$ cat config.mk
export PLATFORM = asap7
export DESIGN_NAME = gdma_axaddr_gen
export DESIGN_NICKNAME = d
export VERILOG_FILES = /design/src/rtl/gdma_axaddr_gen.sv
export SDC_FILE = /design/constraint.sdc
export NUM_CORES = 1
export LEC_CHECK = 0
export BUFFER_PORTS_ARGS = -buffer_cell BUFx2_ASAP7_75t_R
export CORE_MARGIN = 3
export CORE_UTILIZATION = 55
export CORNER = BC
export CTS_CLUSTER_DIAMETER = 50
export DETAILED_ROUTE_END_ITERATION = 8
export HOLD_SLACK_MARGIN = 8.0
export PLACE_DENSITY = 0.88
export SYNTH_ARGS = -nofsm -noshare
export SYNTH_HDL_FRONTEND = slang
export SYNTH_SLANG_ARGS = --single-unit
$ cat constraint.sdc
# times in ps, capacitances in fF
create_clock -name clk -period 970 [get_ports clk]
set_clock_uncertainty 20 [all_clocks]
set_input_delay 0 -clock clk [delete_from_list [all_inputs] [get_ports clk]]
set_output_delay 0 -clock clk [all_outputs]
set_load 0.5 [all_outputs]
$ cat src/rtl/gdma_axaddr_gen.sv
// gdma_axaddr_gen
//   Splits one DMA job (byte address + byte length) into AXI INCR bursts on an
//   address channel. Each burst is capped by the beats left in the job, by
//   MAX_BURST and by the next 2^BOUNDARY_LOG2-byte boundary. At most MAX_OUTST
//   bursts may be issued without a matching completion.
//
// Ports
//   clk, rst            clock and synchronous active-high reset
//   start               one-cycle job request (ignored while busy)
//   start_addr, length  job byte address and byte count
//   busy                job in progress
//   done                one-cycle pulse at job end
//   err_len             one-cycle pulse when the job holds zero whole beats
//   cpl                 one burst completed
//   axaddr .. axregion  AXI address-channel payload
//   axvalid, axready    AXI address-channel handshake
//   outst_cnt           bursts issued minus bursts completed
module gdma_axaddr_gen #(
    parameter int unsigned ADDR_W        = 49,
    parameter int unsigned LEN_W         = 32,
    parameter int unsigned SIZE_LOG2     = 2,
    parameter int unsigned MAX_BURST     = 256,
    parameter int unsigned BOUNDARY_LOG2 = 12,
    parameter int unsigned MAX_OUTST     = 8
) (
    input  logic              clk,
    input  logic              rst,
    input  logic              start,
    input  logic [ADDR_W-1:0] start_addr,
    input  logic [LEN_W-1:0]  length,
    output logic              busy,
    output logic              done,
    output logic              err_len,
    input  logic              cpl,
    output logic [ADDR_W-1:0] axaddr,
    output logic [7:0]        axlen,
    output logic [2:0]        axsize,
    output logic [1:0]        axburst,
    output logic [3:0]        axcache,
    output logic              axlock,
    output logic [2:0]        axprot,
    output logic [3:0]        axqos,
    output logic [3:0]        axregion,
    output logic              axvalid,
    input  logic              axready,
    output logic [7:0]        outst_cnt
);

    // Beat-unit arithmetic width: wide enough for the job beat count, for a
    // full boundary span and for MAX_BURST, plus one guard bit.
    localparam int unsigned BL  = BOUNDARY_LOG2 - SIZE_LOG2;
    localparam int unsigned CW0 = (LEN_W > BL + 1) ? LEN_W : BL + 1;
    localparam int unsigned CW  = ((CW0 > 9) ? CW0 : 9) + 1;

    typedef enum logic [1:0] {StIdle, StCalc, StIssue, StDrain} state_e;

    state_e            state_q;
    logic [ADDR_W-1:0] addr_q;
    logic [CW-1:0]     rem_q;
    logic [7:0]        axlen_q;
    logic [7:0]        outst_q;
    logic              axvalid_q;
    logic              done_q;
    logic              err_len_q;

    logic              hs;
    logic [7:0]        outst_nxt;
    logic              slot_free;
    logic [CW-1:0]     burst_cur;
    logic [ADDR_W-1:0] addr_adv;
    logic [CW-1:0]     rem_adv;
    logic [CW-1:0]     calc_rem;
    logic [CW-1:0]     calc_off;
    logic [CW-1:0]     to_bnd;
    logic [CW-1:0]     cnt;
    logic [7:0]        axlen_nxt;
    logic [ADDR_W-1:0] start_aligned;
    logic [CW-1:0]     start_beats;

    always_comb begin
        hs        = axvalid_q & axready;
        outst_nxt = outst_q;
        // A completion with nothing outstanding is dropped.
        if (hs && !cpl) begin
            outst_nxt = outst_q + 8'd1;
        end else if (!hs && cpl && (outst_q != 8'd0)) begin
            outst_nxt = outst_q - 8'd1;
        end
        slot_free = outst_nxt < 8'(MAX_OUTST);

        burst_cur = CW'(axlen_q) + CW'(1);
        addr_adv  = addr_q + (ADDR_W'(burst_cur) << SIZE_LOG2);
        rem_adv   = rem_q - burst_cur;

        // CALC sizes the first burst from the latched job; ISSUE sizes the
        // next burst from the post-handshake address and remainder.
        if (state_q == StCalc) begin
            calc_rem = rem_q;
            calc_off = CW'(addr_q[BOUNDARY_LOG2-1:SIZE_LOG2]);
        end else begin
            calc_rem = rem_adv;
            calc_off = CW'(addr_adv[BOUNDARY_LOG2-1:SIZE_LOG2]);
        end
        to_bnd = (CW'(1) << BL) - calc_off;
        cnt    = calc_rem;
        if (to_bnd < cnt) begin
            cnt = to_bnd;
        end
        if (CW'(MAX_BURST) < cnt) begin
            cnt = CW'(MAX_BURST);
        end
        axlen_nxt = 8'(cnt - CW'(1));

        start_aligned = start_addr & ~((ADDR_W'(1) << SIZE_LOG2) - ADDR_W'(1));
        start_beats   = CW'(length >> SIZE_LOG2);
    end

    always_ff @(posedge clk) begin
        if (rst) begin
            state_q   <= StIdle;
            addr_q    <= '0;
            rem_q     <= '0;
            axlen_q   <= '0;
            outst_q   <= '0;
            axvalid_q <= 1'b0;
            done_q    <= 1'b0;
            err_len_q <= 1'b0;
        end else begin
            outst_q   <= outst_nxt;
            done_q    <= 1'b0;
            err_len_q <= 1'b0;
            case (state_q)
                StIdle: begin
                    if (start) begin
                        addr_q <= start_aligned;
                        rem_q  <= start_beats;
                        if (start_beats == '0) begin
                            err_len_q <= 1'b1;
                            done_q    <= 1'b1;
                        end else begin
                            state_q <= StCalc;
                        end
                    end
                end
                StCalc: begin
                    axlen_q   <= axlen_nxt;
                    axvalid_q <= slot_free;
                    state_q   <= StIssue;
                end
                StIssue: begin
                    if (hs) begin
                        addr_q <= addr_adv;
                        rem_q  <= rem_adv;
                        if (rem_adv == '0) begin
                            axvalid_q <= 1'b0;
                            state_q   <= StDrain;
                        end else begin
                            axlen_q   <= axlen_nxt;
                            axvalid_q <= slot_free;
                        end
                    end else if (!axvalid_q) begin
                        // Waiting on the outstanding limit; payload is already set.
                        axvalid_q <= slot_free;
                    end
                end
                StDrain: begin
                    if (outst_q == 8'd0) begin
                        state_q <= StIdle;
                        done_q  <= 1'b1;
                    end
                end
                default: state_q <= StIdle;
            endcase
        end
    end

    assign busy      = (state_q != StIdle);
    assign done      = done_q;
    assign err_len   = err_len_q;
    assign axaddr    = addr_q;
    assign axlen     = axlen_q;
    assign axvalid   = axvalid_q;
    assign outst_cnt = outst_q;

    assign axsize   = 3'(SIZE_LOG2);
    assign axburst  = 2'b01;
    assign axcache  = 4'b0011;
    assign axlock   = 1'b0;
    assign axprot   = 3'b000;
    assign axqos    = 4'b0000;
    assign axregion = 4'b0000;

endmodule
==> results of run 1 <==
==> cells by family (layout without fill, tap and decap cells) <==
kind of cell    after synthesis  count (layout)  synth area share, %
simple gates                394             394                 25.7
compound gates              389             389                 33.3
buf+inv                     263             699                 10.5
flops                       101             101                 20.5
xor+xnor                     78              78                 8.72
fa+ha+maj                    10              10                 1.17
other cells                   2              23               0.0608
==> layout by cell type, fill, tap and decap left out, types with 2 or more instances in the layout <==
master,n
OA21x2_ASAP7_75t_R,90
NOR2x1_ASAP7_75t_R,50
TIELOx1_ASAP7_75t_R,19
AOI21x1_ASAP7_75t_R,18
AO22x1_ASAP7_75t_R,5
TIEHIx1_ASAP7_75t_R,4
MAJx2_ASAP7_75t_R,5
OR4x1_ASAP7_75t_R,24
BUFx2_ASAP7_75t_R,526
OA31x2_ASAP7_75t_R,2
INVx6_ASAP7_75t_R,2
AO221x1_ASAP7_75t_R,44
XNOR2x1_ASAP7_75t_R,2
AOI221x1_ASAP7_75t_R,12
DFFHQNx1_ASAP7_75t_R,100
AO31x2_ASAP7_75t_R,5
AND3x1_ASAP7_75t_R,50
NAND3x1_ASAP7_75t_R,4
OA22x2_ASAP7_75t_R,3
OAI22x1_ASAP7_75t_R,12
AO211x2_ASAP7_75t_R,7
NOR3x1_ASAP7_75t_R,6
AO32x1_ASAP7_75t_R,18
BUFx3_ASAP7_75t_R,4
AND5x1_ASAP7_75t_R,16
AND2x2_ASAP7_75t_R,40
XNOR2x2_ASAP7_75t_R,55
NAND2x1_ASAP7_75t_R,64
OA211x2_ASAP7_75t_R,49
OR2x2_ASAP7_75t_R,36
XOR2x2_ASAP7_75t_R,21
OR5x1_ASAP7_75t_R,17
BUFx4_ASAP7_75t_R,9
INVx1_ASAP7_75t_R,152
AND4x1_ASAP7_75t_R,29
OAI21x1_ASAP7_75t_R,34
OR3x1_ASAP7_75t_R,54
AOI211x1_ASAP7_75t_R,20
FAx1_ASAP7_75t_R,5
AO21x1_ASAP7_75t_R,67
==> how the worst max path moves through the flow <==
| stage | start | slack [ps] | to |
|---|---|---|---|
| after detailed placement | axlen[0]$_SDFFE_PP0P_ | 270 | axaddr[48]$_SDFFE_PP0P_ |
| after CTS | axlen[0]$_SDFFE_PP0P_ | 237 | axaddr[48]$_SDFFE_PP0P_ |
| after global placement | axlen[0]$_SDFFE_PP0P_ | 274 | axaddr[48]$_SDFFE_PP0P_ |
| after floorplan | axlen[0]$_SDFFE_PP0P_ | 325 | axaddr[48]$_SDFFE_PP0P_ |
| after global routing | axlen[0]$_SDFFE_PP0P_ | 197 | axaddr[48]$_SDFFE_PP0P_ |
| final | axlen[0]$_SDFFE_PP0P_ | 210 | axaddr[48]$_SDFFE_PP0P_ |
==> flip-flops by register name (all words and copies together) (netlist names) <==
name	flops
axaddr	47
axlen	8
axvalid	1
err_len	1
done	1
rem_q	33
state_q	2
outst_cnt	8
==> cell type report <==
type                       instances  area share, %
multi-input combinational        871           54.8
timing repair buffer             530           21.4
sequential                       101           16.3
inverter                         153           3.71
tap                              116           1.87
clock buffer                      12          0.943
tie                               23          0.556
clock inverter                     4          0.403
==> routing by layer <==
metal	part of all wire (%)	routed length (um)	GRT usage [%]
M4	19	957	5.67
M5	5.9	304	3.69
M7	0.20	10	0
M2	26	1340	21.3
M3	49	2500	23.2
M6	0.059	3	0
==> Yosys cell counts, types with 2 or more instances <==
| library cell | count |
|---|---|
| INVx1_ASAP7_75t_R | 152 |
| BUFx2_ASAP7_75t_R | 102 |
| DFFHQNx1_ASAP7_75t_R | 101 |
| OA21x2_ASAP7_75t_R | 90 |
| AO21x1_ASAP7_75t_R | 67 |
| NAND2x1_ASAP7_75t_R | 64 |
| XNOR2x2_ASAP7_75t_R | 55 |
| OR3x1_ASAP7_75t_R | 54 |
| NOR2x1_ASAP7_75t_R | 51 |
| AND3x1_ASAP7_75t_R | 50 |
| OA211x2_ASAP7_75t_R | 49 |
| AO221x1_ASAP7_75t_R | 44 |
| AND2x2_ASAP7_75t_R | 40 |
| OR2x2_ASAP7_75t_R | 36 |
| OAI21x1_ASAP7_75t_R | 34 |
| AND4x1_ASAP7_75t_R | 29 |
| OR4x1_ASAP7_75t_R | 24 |
| XOR2x2_ASAP7_75t_R | 21 |
| AOI211x1_ASAP7_75t_R | 20 |
| AO32x1_ASAP7_75t_R | 18 |
| AOI21x1_ASAP7_75t_R | 18 |
| OR5x1_ASAP7_75t_R | 17 |
| AND5x1_ASAP7_75t_R | 16 |
| AOI221x1_ASAP7_75t_R | 12 |
| OAI22x1_ASAP7_75t_R | 12 |
| AO211x2_ASAP7_75t_R | 7 |
| NOR3x1_ASAP7_75t_R | 6 |
| AO22x1_ASAP7_75t_R | 5 |
| AO31x2_ASAP7_75t_R | 5 |
| FAx1_ASAP7_75t_R | 5 |
| MAJx2_ASAP7_75t_R | 5 |
| BUFx3_ASAP7_75t_R | 4 |
| BUFx6f_ASAP7_75t_R | 4 |
| NAND3x1_ASAP7_75t_R | 4 |
| OA22x2_ASAP7_75t_R | 3 |
| OA31x2_ASAP7_75t_R | 2 |
| XNOR2x1_ASAP7_75t_R | 2 |
==> per-stage QoR <==
step	setup slack [ps]	instances
floorplan	325	1258
global placement	274	1416
detailed placement	270	1416
CTS	237	1722
global route	197	1810
finish	210	1810
==> critical path: stages, from the launching register on <==
cell	delay, ps
DFFHQNx1_ASAP7_75t_R	93
XNOR2x2_ASAP7_75t_R	44
FAx1_ASAP7_75t_R	27
INVx1_ASAP7_75t_R	14
FAx1_ASAP7_75t_R	33
INVx1_ASAP7_75t_R	23
AOI211x1_ASAP7_75t_R	19
OR5x1_ASAP7_75t_R	25
AND4x2_ASAP7_75t_R	38
AOI221x1_ASAP7_75t_R	29
OR5x1_ASAP7_75t_R	45
OR5x1_ASAP7_75t_R	54
OR5x2_ASAP7_75t_R	54
OR4x1_ASAP7_75t_R	42
OR4x1_ASAP7_75t_R	41
OR3x2_ASAP7_75t_R	35
OR5x1_ASAP7_75t_R	38
OAI21x1_ASAP7_75t_R	8
BUFx2_ASAP7_75t_R	18
AO221x1_ASAP7_75t_R	17
BUFx2_ASAP7_75t_R	15
INVx2_ASAP7_75t_R	4
BUFx2_ASAP7_75t_R	12
==> power breakdown <==
part           switching (uW)  internal (uW)  total, uW  leakage (uW)
logic                     344            370        714        0.0940
clock network            65.2           50.2        115       0.00190
registers                50.5            201        251        0.0164
==> metrics.log, run 1 <==
[metrics] count of different cell masters after synthesis: 46
[metrics] Achievable Freq: 1320 MHz
[metrics] data arrival at the endpoint of the critical path: 794 ps
[metrics] final worst-path cycle share: approximately four fifths
[metrics] Die Height: between 20 and 25 um
[metrics] DRC viols: 0
[metrics] number of buffers added to fix hold violations after cts: 290
[metrics] fill count: about 880
[metrics] port buffer count: approximately 150
[metrics] multi-input gate area in the final layout: slightly below 100 um2
[metrics] final weighted congestion of routability-driven global placement: 0.602
[metrics] endpoint of the most critical register-to-register path: axaddr[48]$_SDFFE_PP0P_
[metrics] core outline area: roughly 250 um2
[metrics] clock buffer count from CTS: 9
[metrics] ant diodes: 0
[metrics] element type at the critical path end: flip-flop
[metrics] placement-stage cell area: ~150 um2
[metrics] count of nets after finishing: roughly 1,800
[metrics] required time at the worst-slack endpoint: between 1000 and 1500 ps
[metrics] share of post-route cells with drive strength above 1: between 50 and 60%
[metrics] final number of hold-violating endpoints: 0
[metrics] Synth top area share: between 20% and 30%
[metrics] vias in the first global route: approximately 13,000
[metrics] Area growth, synth to finish: 25.8%
[metrics] Reg clk slew, reported paths: approximately 27 ps
[metrics] die footprint: around 490 um2
[metrics] shortest period the worst path allows: 760 ps
[metrics] initial DRC count: approximately 450
[metrics] total power divided by cell area: 5980 nW/um2
[metrics] part of the Yosys area used for sequential elements: approximately 20%
[metrics] number of clock sinks seen by CTS: 101
[metrics] total number of H-tree levels: 3
[metrics] RSZ-0062 raised after global routing: no
[metrics] worst max-slew margin expressed relative to the limit: between 20% and 30%
[metrics] Mapped Area: roughly 140 um2
[metrics] worst r2r src: axlen[0]$_SDFFE_PP0P_
[metrics] Worst Hold Launch: start_addr[29]
[metrics] largest cells by area after synthesis: DFFHQNx1_ASAP7_75t_R, OA21x2_ASAP7_75t_R, XNOR2x2_ASAP7_75t_R, BUFx2_ASAP7_75t_R, INVx1_ASAP7_75t_R
[metrics] setup slack of the most critical reg-to-reg path: approximately 210 ps
[metrics] post-synthesis cell count: 1,237
[metrics] worst hold slack: 8.49 ps
[metrics] number of endpoints failing setup at the final stage: 0
[metrics] post-synthesis cell type with the largest combined area: DFFHQNx1_ASAP7_75t_R
[metrics] clock root buffer: BUFx4_ASAP7_75t_R
[metrics] primary flip-flop cell chosen by synthesis mapping: DFFHQNx1_ASAP7_75t_R
[metrics] starting utilization of the core area: 57.1%
[metrics] clock network latency to the later pin of the worst-skew pair: ~54 ps
[metrics] classification of the worst-slack hold path: in -> reg
[metrics] max-capacitance violation count: 0
[metrics] Placement Rows: 58
[metrics] Setup Crit Path Kind: reg -> reg
[metrics] Yosys warning total: 1
[metrics] overall via count from detail_route: 15,300
[metrics] routed vias/inst: 8.43
[metrics] post-route total power: between 1000 and 1500 uW
[metrics] clock buffer depth: 2
[metrics] Min-Delay Endpoint: axaddr[29]$_SDFFE_PP0P_
[metrics] post-CTS resize count: 0
[metrics] Routed wire per std cell: approximately 2.8 um
[metrics] Max IR drop VDD: 2740 uV
[metrics] Die Span X: roughly 22 um
[metrics] overall global routing resource usage: 11.1%
[metrics] static leakage power: 0.112 uW
[metrics] fin. max-slew vios: 0
[metrics] Total Neg Setup Slack: 0 ps
[metrics] DP Wirelength: around 3000 um
[metrics] antenna viol nets, final: 0
[metrics] path depth of the worst reg2reg path: 22
[metrics] Max FO, Critical Path: 18
[metrics] clock tree from TritonCTS: done
[metrics] Hold Path Cell Cnt: 7
[metrics] 1st-pass router iterations: 4
[metrics] mean cell area of the mapped netlist: roughly 0.12 um2
[metrics] final instance area: ~180 um2
[metrics] Post-CTS Setup Bufs: 0
[metrics] Worst Max-Slew Pin Slew: ~240 ps
[metrics] sequential cell area: between 20 and 30 um2
[metrics] pin count of the biggest net entering global routing: 73
[metrics] final standard cell utilization of the core: 71.8%
[metrics] first-pass GRT wire length: roughly 7000 um
[metrics] status: complete, no violations
[metrics] launching element type of the critical path: flip-flop
[metrics] drt total wl: between 5000 and 6000 um
[metrics] ys async rst share: 0%
[metrics] total global routing overflow: 0
[metrics] #FFs+latches synth: roughly 100
[metrics] number of primary I/O pins: approximately 180
Note: power is estimated with default switching activity, not from simulation.
==> run 2, diff against run 1 <==
clock period = 715 ps   (was 970 ps; I/O delays follow)
==> run 2 against run 1 <==
  * Flip-flop and latch count unchanged
  * Worst hold slack better by 0.51 ps
  * Count of clock-buffer cells in the layout decreased by 1
  * Global-route usage fell by 0.27 points
  * Combinational power increased by 38%
  * Sequential share of layout area down 0.095 points
  * Via count up 1.8%
  * Fmax up 8.0%
  * Highest routed layer unchanged
==> metrics.log, run 2 (synthesis results as in run 1) <==
[metrics] status: complete, no violations
[metrics] Flop pwr share: 23.0% (-0.2 points)
[metrics] clock buffer depth: 2 (unchanged)
[metrics] Comb power frac: 67.2% (+1.1 points)
[metrics] Die Span X: 22.2 um (unchanged)
[metrics] 1st-pass router iterations: 6 (+2)
[metrics] Area growth, synth to finish: 26.6%
[metrics] max reg flops: 47 (unchanged)
[metrics] max-capacitance violation count: 0 (unchanged)
[metrics] overall global routing resource usage: 10.8% (-0.27 points)
[metrics] count of nets after finishing: 1,798 (+1.0%)
[metrics] Placement Rows: 58 (unchanged)
[metrics] number of placed instances with taps included: 1,423 (+0.49%)
[metrics] fill count: 895 (+1.9%)
[metrics] total power divided by cell area: 8030 nW/um2 (+34%)
[metrics] required time at the worst-slack endpoint: 749 ps (-255 ps)
[metrics] Reg clk slew, reported paths: 28 ps (about the same)
[metrics] pin count of the biggest net entering global routing: 73 (unchanged)
[metrics] classification of the worst-slack hold path: in -> reg
[metrics] share of post-route cells with drive strength above 1: 51.9% (+0.63 points)
[metrics] shortest period the worst path allows: 703 ps (-56.2 ps)
[metrics] Die Height: 22.2 um (unchanged)
[metrics] worst hold slack: 9.01 ps (+0.514 ps)
[metrics] vias in the first global route: 12,800 (-0.54%)
[metrics] worst stage delay on the critical path: 59 ps (-33 ps)
[metrics] total number of H-tree levels: 3 (unchanged)
[metrics] Setup Crit Path Kind: reg -> reg
[metrics] data arrival at the endpoint of the critical path: 738 ps (-57 ps)
[metrics] first-pass GRT wire length: 6880 um (-1.9%)
[metrics] worst max-slew margin expressed relative to the limit: 28.3% (+4.8 points)
[metrics] clock root buffer: BUFx4_ASAP7_75t_R
[metrics] Achievable Freq: 1420 MHz (+8.0%)
[metrics] initial DRC count: 494 (+9.5%)
[metrics] overall via count from detail_route: 15,500 (+1.8%)
[metrics] Net Switching: 629 uW (+37%)
[metrics] multi-input gate area in the final layout: 99.2 um2 (about the same)
[metrics] Final Instance Count excl. Fillers: 1,828 (+0.99%)
[metrics] Worst Max-Slew Pin Slew: 229 ps (-15.4 ps)
[metrics] antenna viol nets, final: 0 (unchanged)
[metrics] drt total wl: 5310 um (+3.8%)
[metrics] number of endpoints failing setup at the final stage: 0 (unchanged)
[metrics] number of clock sinks seen by CTS: 101 (unchanged)
[metrics] clock share of power: 9.7% (-1.0 points)
[metrics] final number of hold-violating endpoints: 0 (unchanged)
[metrics] sequential cell area: 29.5 um2 (about the same)
[metrics] core outline area: 252 um2 (unchanged)
[metrics] Max IR drop VDD: 2860 uV (+4.4%)
[metrics] switching power as a share of total power: 43.1% (+0.55 points)
[metrics] final worst-path cycle share: 98.4% (+20 points)
[metrics] clock tree from TritonCTS: done
[metrics] ant diodes: 0 (unchanged)
[metrics] list of cells traversed by the critical path: INVx1 > NAND2x1 > FAx1 > INVx1 > FAx1 > INVx1 > AOI211x1 > OR5x1 > AND4x2 > AOI221x1 > OR5x1 > OR5x2 > OR5x2 > OR4x1 > OR4x1 > OR3x2 > OR5x1 > OAI21x1 > BUFx2 > AO221x1 > BUFx2 > INVx2 > BUFx2
[metrics] clock buffer count from CTS: 9 (unchanged)
[metrics] static leakage power: 0.114 uW (+1.1%)
[metrics] launching element type of the critical path: flip-flop
[metrics] fin. max-slew vios: 0 (unchanged)
[metrics] clock network latency to the later pin of the worst-skew pair: 54 ps (about the same)
[metrics] DP Wirelength: 2960 um (about the same)
[metrics] element type at the critical path end: flip-flop
[metrics] total global routing overflow: 0 (unchanged)
[metrics] number of primary I/O pins: 176 (unchanged)
[metrics] die footprint: 491 um2 (unchanged)
[metrics] Internal Power: 832 uW (+34%)
[metrics] starting utilization of the core area: 57.1% (unchanged)
[metrics] Slowest cell on crit path: DFFHQNx2_ASAP7_75t_R
[metrics] DRC viols: 0 (unchanged)
[metrics] port buffer count: 148 (unchanged)
[metrics] routed vias/inst: 8.50 (+0.83%)
[metrics] Routed wire per std cell: 2.90 um (+2.7%)
[metrics] Post-CTS Setup Bufs: 0 (unchanged)
[metrics] placement-stage cell area: 152 um2 (+0.44%)
[metrics] final instance area: 182 um2 (+0.64%)
[metrics] final weighted congestion of routability-driven global placement: 0.583 (-3.3%)
[metrics] Total Neg Setup Slack: 0 ps (unchanged)
[metrics] most common cell after layout, fill and taps aside: BUFx2_ASAP7_75t_R
[metrics] leading cell types in the layout, fill and taps excluded: BUFx2_ASAP7_75t_R, INVx1_ASAP7_75t_R, DFFHQNx1_ASAP7_75t_R
[metrics] Max FO, Critical Path: 9 (-9)
run 2: cell count changes in the layout (fill, tap and decap cells not counted), sizes merged:
cell  before  now
BUF      542  559
INV      156  157
run 2: area by class of cell:
class	count	area share, %
Clock buffer	11	0.697
Clock inverter	5	0.448
Inverter	153	3.68
Multi-Input combinational cell	871	54.5
Sequential cell	101	16.2
Tap cell	116	1.86
Tie cell	23	0.553
Timing Repair Buffer	548	22.1
run 2: timing repair:
item	CTS	global route
gates resized for setup	0	2
hold buffers	289	100
endpoints found under the hold margin	91	43
setup endpoints to repair	0	1
run 2: through the flow:
step           power (uW)  worst slack (ps)  util (%)
2_1_floorplan        1090              69.9         -
4_1_cts              1390              26.3      69.3
3_3_place_gp         1190              65.5      60.2
6_report             1460              11.5      72.2
5_1_grt              1490             -1.13      72.2
3_5_place_dp         1190              58.0      60.2
run 2: worst paths after layout:
path,from,to,slack [ps],cells past startpoint
min,start_addr[25],axaddr[25]$_SDFFE_PP0P_,9,7
min reg2reg,axaddr[21]$_SDFFE_PP0P_,axaddr[21]$_SDFFE_PP0P_,34,2
max reg2reg,axaddr[2]$_SDFFE_PP0P_,axaddr[48]$_SDFFE_PP0P_,12,23
max,axaddr[2]$_SDFFE_PP0P_,axaddr[48]$_SDFFE_PP0P_,12,23
run 2: metal layers:
metal  vias to the layer above  track usage (%)  wire length (um)
M7                           -            0.104                14
M6                           6           0.0246                 5
M5                          16             2.78               350
M4                         406             5.76              1000
M3                        1973             22.4              2580
M2                        7814             21.4              1360
M1                        5332                -                 -
run 2: power groups by stage:
stage               clock, uW  sequential (uW)  combinational (uW)
floorplan                   0              315                 778
global placement            0              338                 847
detailed placement          0              339                 854
CTS                       138              331                 925
global route              144              338                1000
finish                    142              336                 983
run 2: worst max-delay path: cells and delay by family, from the launching register on:
kind / cells / cell delay (ps)
buf+inv: 7 / 107
simple gates: 10 / 381
fa+ha+maj: 2 / 55
compound gates: 4 / 73
flops: 1 / 59
==> run 3, diff against run 2 <==
CTS_CLUSTER_SIZE = 12   (was not set)
GPL_TIMING_DRIVEN = 0   (was not set)
==> run 3 against run 2 <==
  * The flow now finishes with violations (negative setup slack)
  * Clock power up 14%
  * Largest power group unchanged
  * Global-route usage up 2.0 points
  * Fmax down 1.8%
  * Via count up 8.8%
  * Combinational power up 7%
  * Utilization up 2.9 points
  * Count of clock-buffer cells in the layout unchanged
  * Wire length up 19%
  * Non-clock buffer count up 93
  * Critical path type unchanged
==> metrics.log, run 3 (synthesis results as in run 1) <==
[metrics] clock buffer count from CTS: 9 (unchanged)
[metrics] final weighted congestion of routability-driven global placement: 0.621 (+6.6%)
[metrics] launching element type of the critical path: flip-flop
[metrics] Achievable Freq: 1400 MHz (-1.8%)
[metrics] Net Switching: 670 uW (+6.4%)
[metrics] final instance area: 189 um2 (+4.0%)
[metrics] worst max-slew margin expressed relative to the limit: 71.0% (+43 points)
[metrics] status: finished, violations left
[metrics] switching power as a share of total power: 43.8% (+0.74 points)
[metrics] worst stage delay on the critical path: 50 ps (-10 ps)
[metrics] Routed wire per std cell: 3.28 um (+13%)
[metrics] Max FO, Critical Path: 18 (+9)
[metrics] Max IR drop VDD: 3690 uV (+29%)
[metrics] total number of H-tree levels: 3 (unchanged)
[metrics] overall via count from detail_route: 16,900 (+8.8%)
[metrics] worst hold slack: 9.61 ps (+0.607 ps)
[metrics] first-pass GRT wire length: 7940 um (+15%)
[metrics] M3 usage: 27.2% (+4.8 points)
[metrics] die footprint: 491 um2 (unchanged)
[metrics] Setup Crit Path Kind: reg -> reg
[metrics] multi-input gate area in the final layout: 99.2 um2 (about the same)
[metrics] element type at the critical path end: flip-flop
[metrics] pin count of the biggest net entering global routing: 20 (-73%)
[metrics] count of nets after finishing: 1,891 (+5.2%)
[metrics] clock buffer depth: 2 (unchanged)
[metrics] leading cell types in the layout, fill and taps excluded: BUFx2_ASAP7_75t_R, INVx1_ASAP7_75t_R, DFFHQNx1_ASAP7_75t_R
[metrics] Placement Rows: 58 (unchanged)
[metrics] max-capacitance violation count: 0 (unchanged)
[metrics] clock tree from TritonCTS: done
[metrics] Die Span X: 22.2 um (unchanged)
[metrics] routed vias/inst: 8.80 (+3.5%)
[metrics] Worst Max-Slew Pin Slew: 92.9 ps (-136 ps)
[metrics] DP Wirelength: 3540 um (+20%)
[metrics] shortest period the worst path allows: 717 ps (+13.1 ps)
[metrics] fin. max-slew vios: 0 (unchanged)
[metrics] static leakage power: 0.121 uW (+6.2%)
[metrics] number of primary I/O pins: 176 (unchanged)
[metrics] most common cell after layout, fill and taps aside: BUFx2_ASAP7_75t_R
[metrics] clock root buffer: BUFx4_ASAP7_75t_R
[metrics] Setup WS post-layout: -1.57 ps (-13.1 ps)
[metrics] most crowded layer after global routing: M3
[metrics] initial DRC count: 672 (+36%)
[metrics] clock network latency to the later pin of the worst-skew pair: 56 ps (+2 ps)
[metrics] required time at the worst-slack endpoint: 741 ps (-8 ps)
[metrics] Slowest cell on crit path: OR5x2_ASAP7_75t_R
[metrics] DRC viols: 0 (unchanged)
[metrics] max reg flops: 47 (unchanged)
[metrics] overall global routing resource usage: 12.8% (+2.0 points)
[metrics] cell repeated most along the worst path: OR5x1_ASAP7_75t_R
[metrics] Final Instance Count excl. Fillers: 1,921 (+5.1%)
[metrics] fill count: 815 (-8.9%)
[metrics] Internal Power: 859 uW (+3.3%)
[metrics] post-CTS resize count: 0 (unchanged)
[metrics] routing usage on M2: 22.7% (+1.3 points)
[metrics] Die Height: 22.2 um (unchanged)
[metrics] data arrival at the endpoint of the critical path: 743 ps (+5 ps)
[metrics] Reg clk slew, reported paths: 29 ps (about the same)
[metrics] antenna viol nets, final: 0 (unchanged)
[metrics] core outline area: 252 um2 (unchanged)
[metrics] final number of hold-violating endpoints: 0 (unchanged)
[metrics] ant diodes: 0 (unchanged)
[metrics] number of clock sinks seen by CTS: 101 (unchanged)
[metrics] Flop pwr share: 20.9% (-2.1 points)
[metrics] share of post-route cells with drive strength above 1: 54.1% (+2.3 points)
[metrics] sequential cell area: 29.5 um2 (about the same)
[metrics] Comb power frac: 68.5% (+1.3 points)
[metrics] GR Util M4: 7.34% (+1.6 points)
[metrics] placement-stage cell area: 159 um2 (+4.8%)
[metrics] number of placed instances with taps included: 1,521 (+6.9%)
[metrics] final worst-path cycle share: 100% (+1.8 points)
[metrics] clock share of power: 10.6% (+0.9 points)
[metrics] Area growth, synth to finish: 31.7%
[metrics] number of endpoints failing setup at the final stage: 1 (+1)
[metrics] starting utilization of the core area: 57.1% (unchanged)
[metrics] violations in the final reports: negative setup slack
[metrics] port buffer count: 147 (-0.68%)
[metrics] worst slack after detailed placement: 23.7 ps (-34.2 ps)
[metrics] total global routing overflow: 0 (unchanged)
[metrics] vias in the first global route: 14,200 (+11%)
[metrics] total power divided by cell area: 8070 nW/um2 (+0.60%)
[metrics] drt total wl: 6300 um (+19%)
[metrics] classification of the worst-slack hold path: in -> reg
[metrics] list of cells traversed by the critical path: BUFx3 > XNOR2x2 > FAx1 > INVx1 > FAx1 > INVx1 > AOI211x1 > OR5x1 > AND4x2 > AOI221x1 > OR5x1 > OR5x1 > BUFx3 > OR5x2 > OR4x1 > OR4x1 > OR3x2 > OR2x2 > XNOR2x1 > OA21x2 > BUFx2 > OA21x2
[metrics] 1st-pass router iterations: 4 (-2)
-- run 3: stage by stage --
step	util [%]	setup TNS, ps	total power [uW]
6_report	75.2	-1.57	1530
5_1_grt	75.2	-3.03	1550
4_1_cts	73.0	0	1450
3_5_place_dp	63.0	0	1230
3_3_place_gp	63.0	0	1220
2_1_floorplan	-	0	1090
-- run 3: cell type report --
cell class	instances	share of cell area [%]
plain buffers	109	4.38
clock buffers	11	0.839
clock inverters	5	0.531
inverters	153	3.54
multi-input cells	871	52.4
flip-flops and latches	101	15.6
well taps	116	1.79
tie cells	23	0.531
repair buffers	532	20.5
-- run 3: repair_timing --
| item | 4_1_cts | 5_1_grt |
|---|---|---|
| endpoints found under the hold margin | 100 | 40 |
| setup buffers | 0 | 1 |
| setup endpoints to repair | 0 | 3 |
| hold buffers | 308 | 76 |
-- run 3: layer usage --
layer | wire length (um) | up-vias
M2 | 1390 | 8124
M3 | 2950 | 2528
M5 | 649 | 27
M1 | - | 5518
M7 | 4 | -
M4 | 1300 | 711
M6 | 10 | 4
-- run 3: power groups by stage --
| stage | clock network [uW] | registers (uW) | logic [uW] |
|---|---|---|---|
| 2_1_floorplan | 0 | 315 | 778 |
| 3_3_place_gp | 0 | 321 | 897 |
| 3_5_place_dp | 0 | 321 | 905 |
| 4_1_cts | 156 | 313 | 979 |
| 5_1_grt | 163 | 320 | 1060 |
| 6_report | 162 | 320 | 1050 |
-- run 3: final timing paths --
check                                             from                       to  slack [ps]  cells past startpoint
worst max-delay path             axlen[0]$_SDFFE_PP0P_  axaddr[47]$_SDFFE_PP0P_          -2                     22
worst min-delay path                    start_addr[25]  axaddr[25]$_SDFFE_PP0P_          10                      7
worst max register to register   axlen[0]$_SDFFE_PP0P_  axaddr[47]$_SDFFE_PP0P_          -2                     22
worst min register to register  axaddr[8]$_SDFFE_PP0P_   axaddr[8]$_SDFFE_PP0P_          37                      2
-- run 3: worst max-delay path: cells and delay by family (launching register included) --
family	cells	cell delay, ps
fa+ha+maj	2	57
buf+inv	5	100
simple gates	9	345
flops	1	39
compound gates	4	81
xor+xnor	2	49
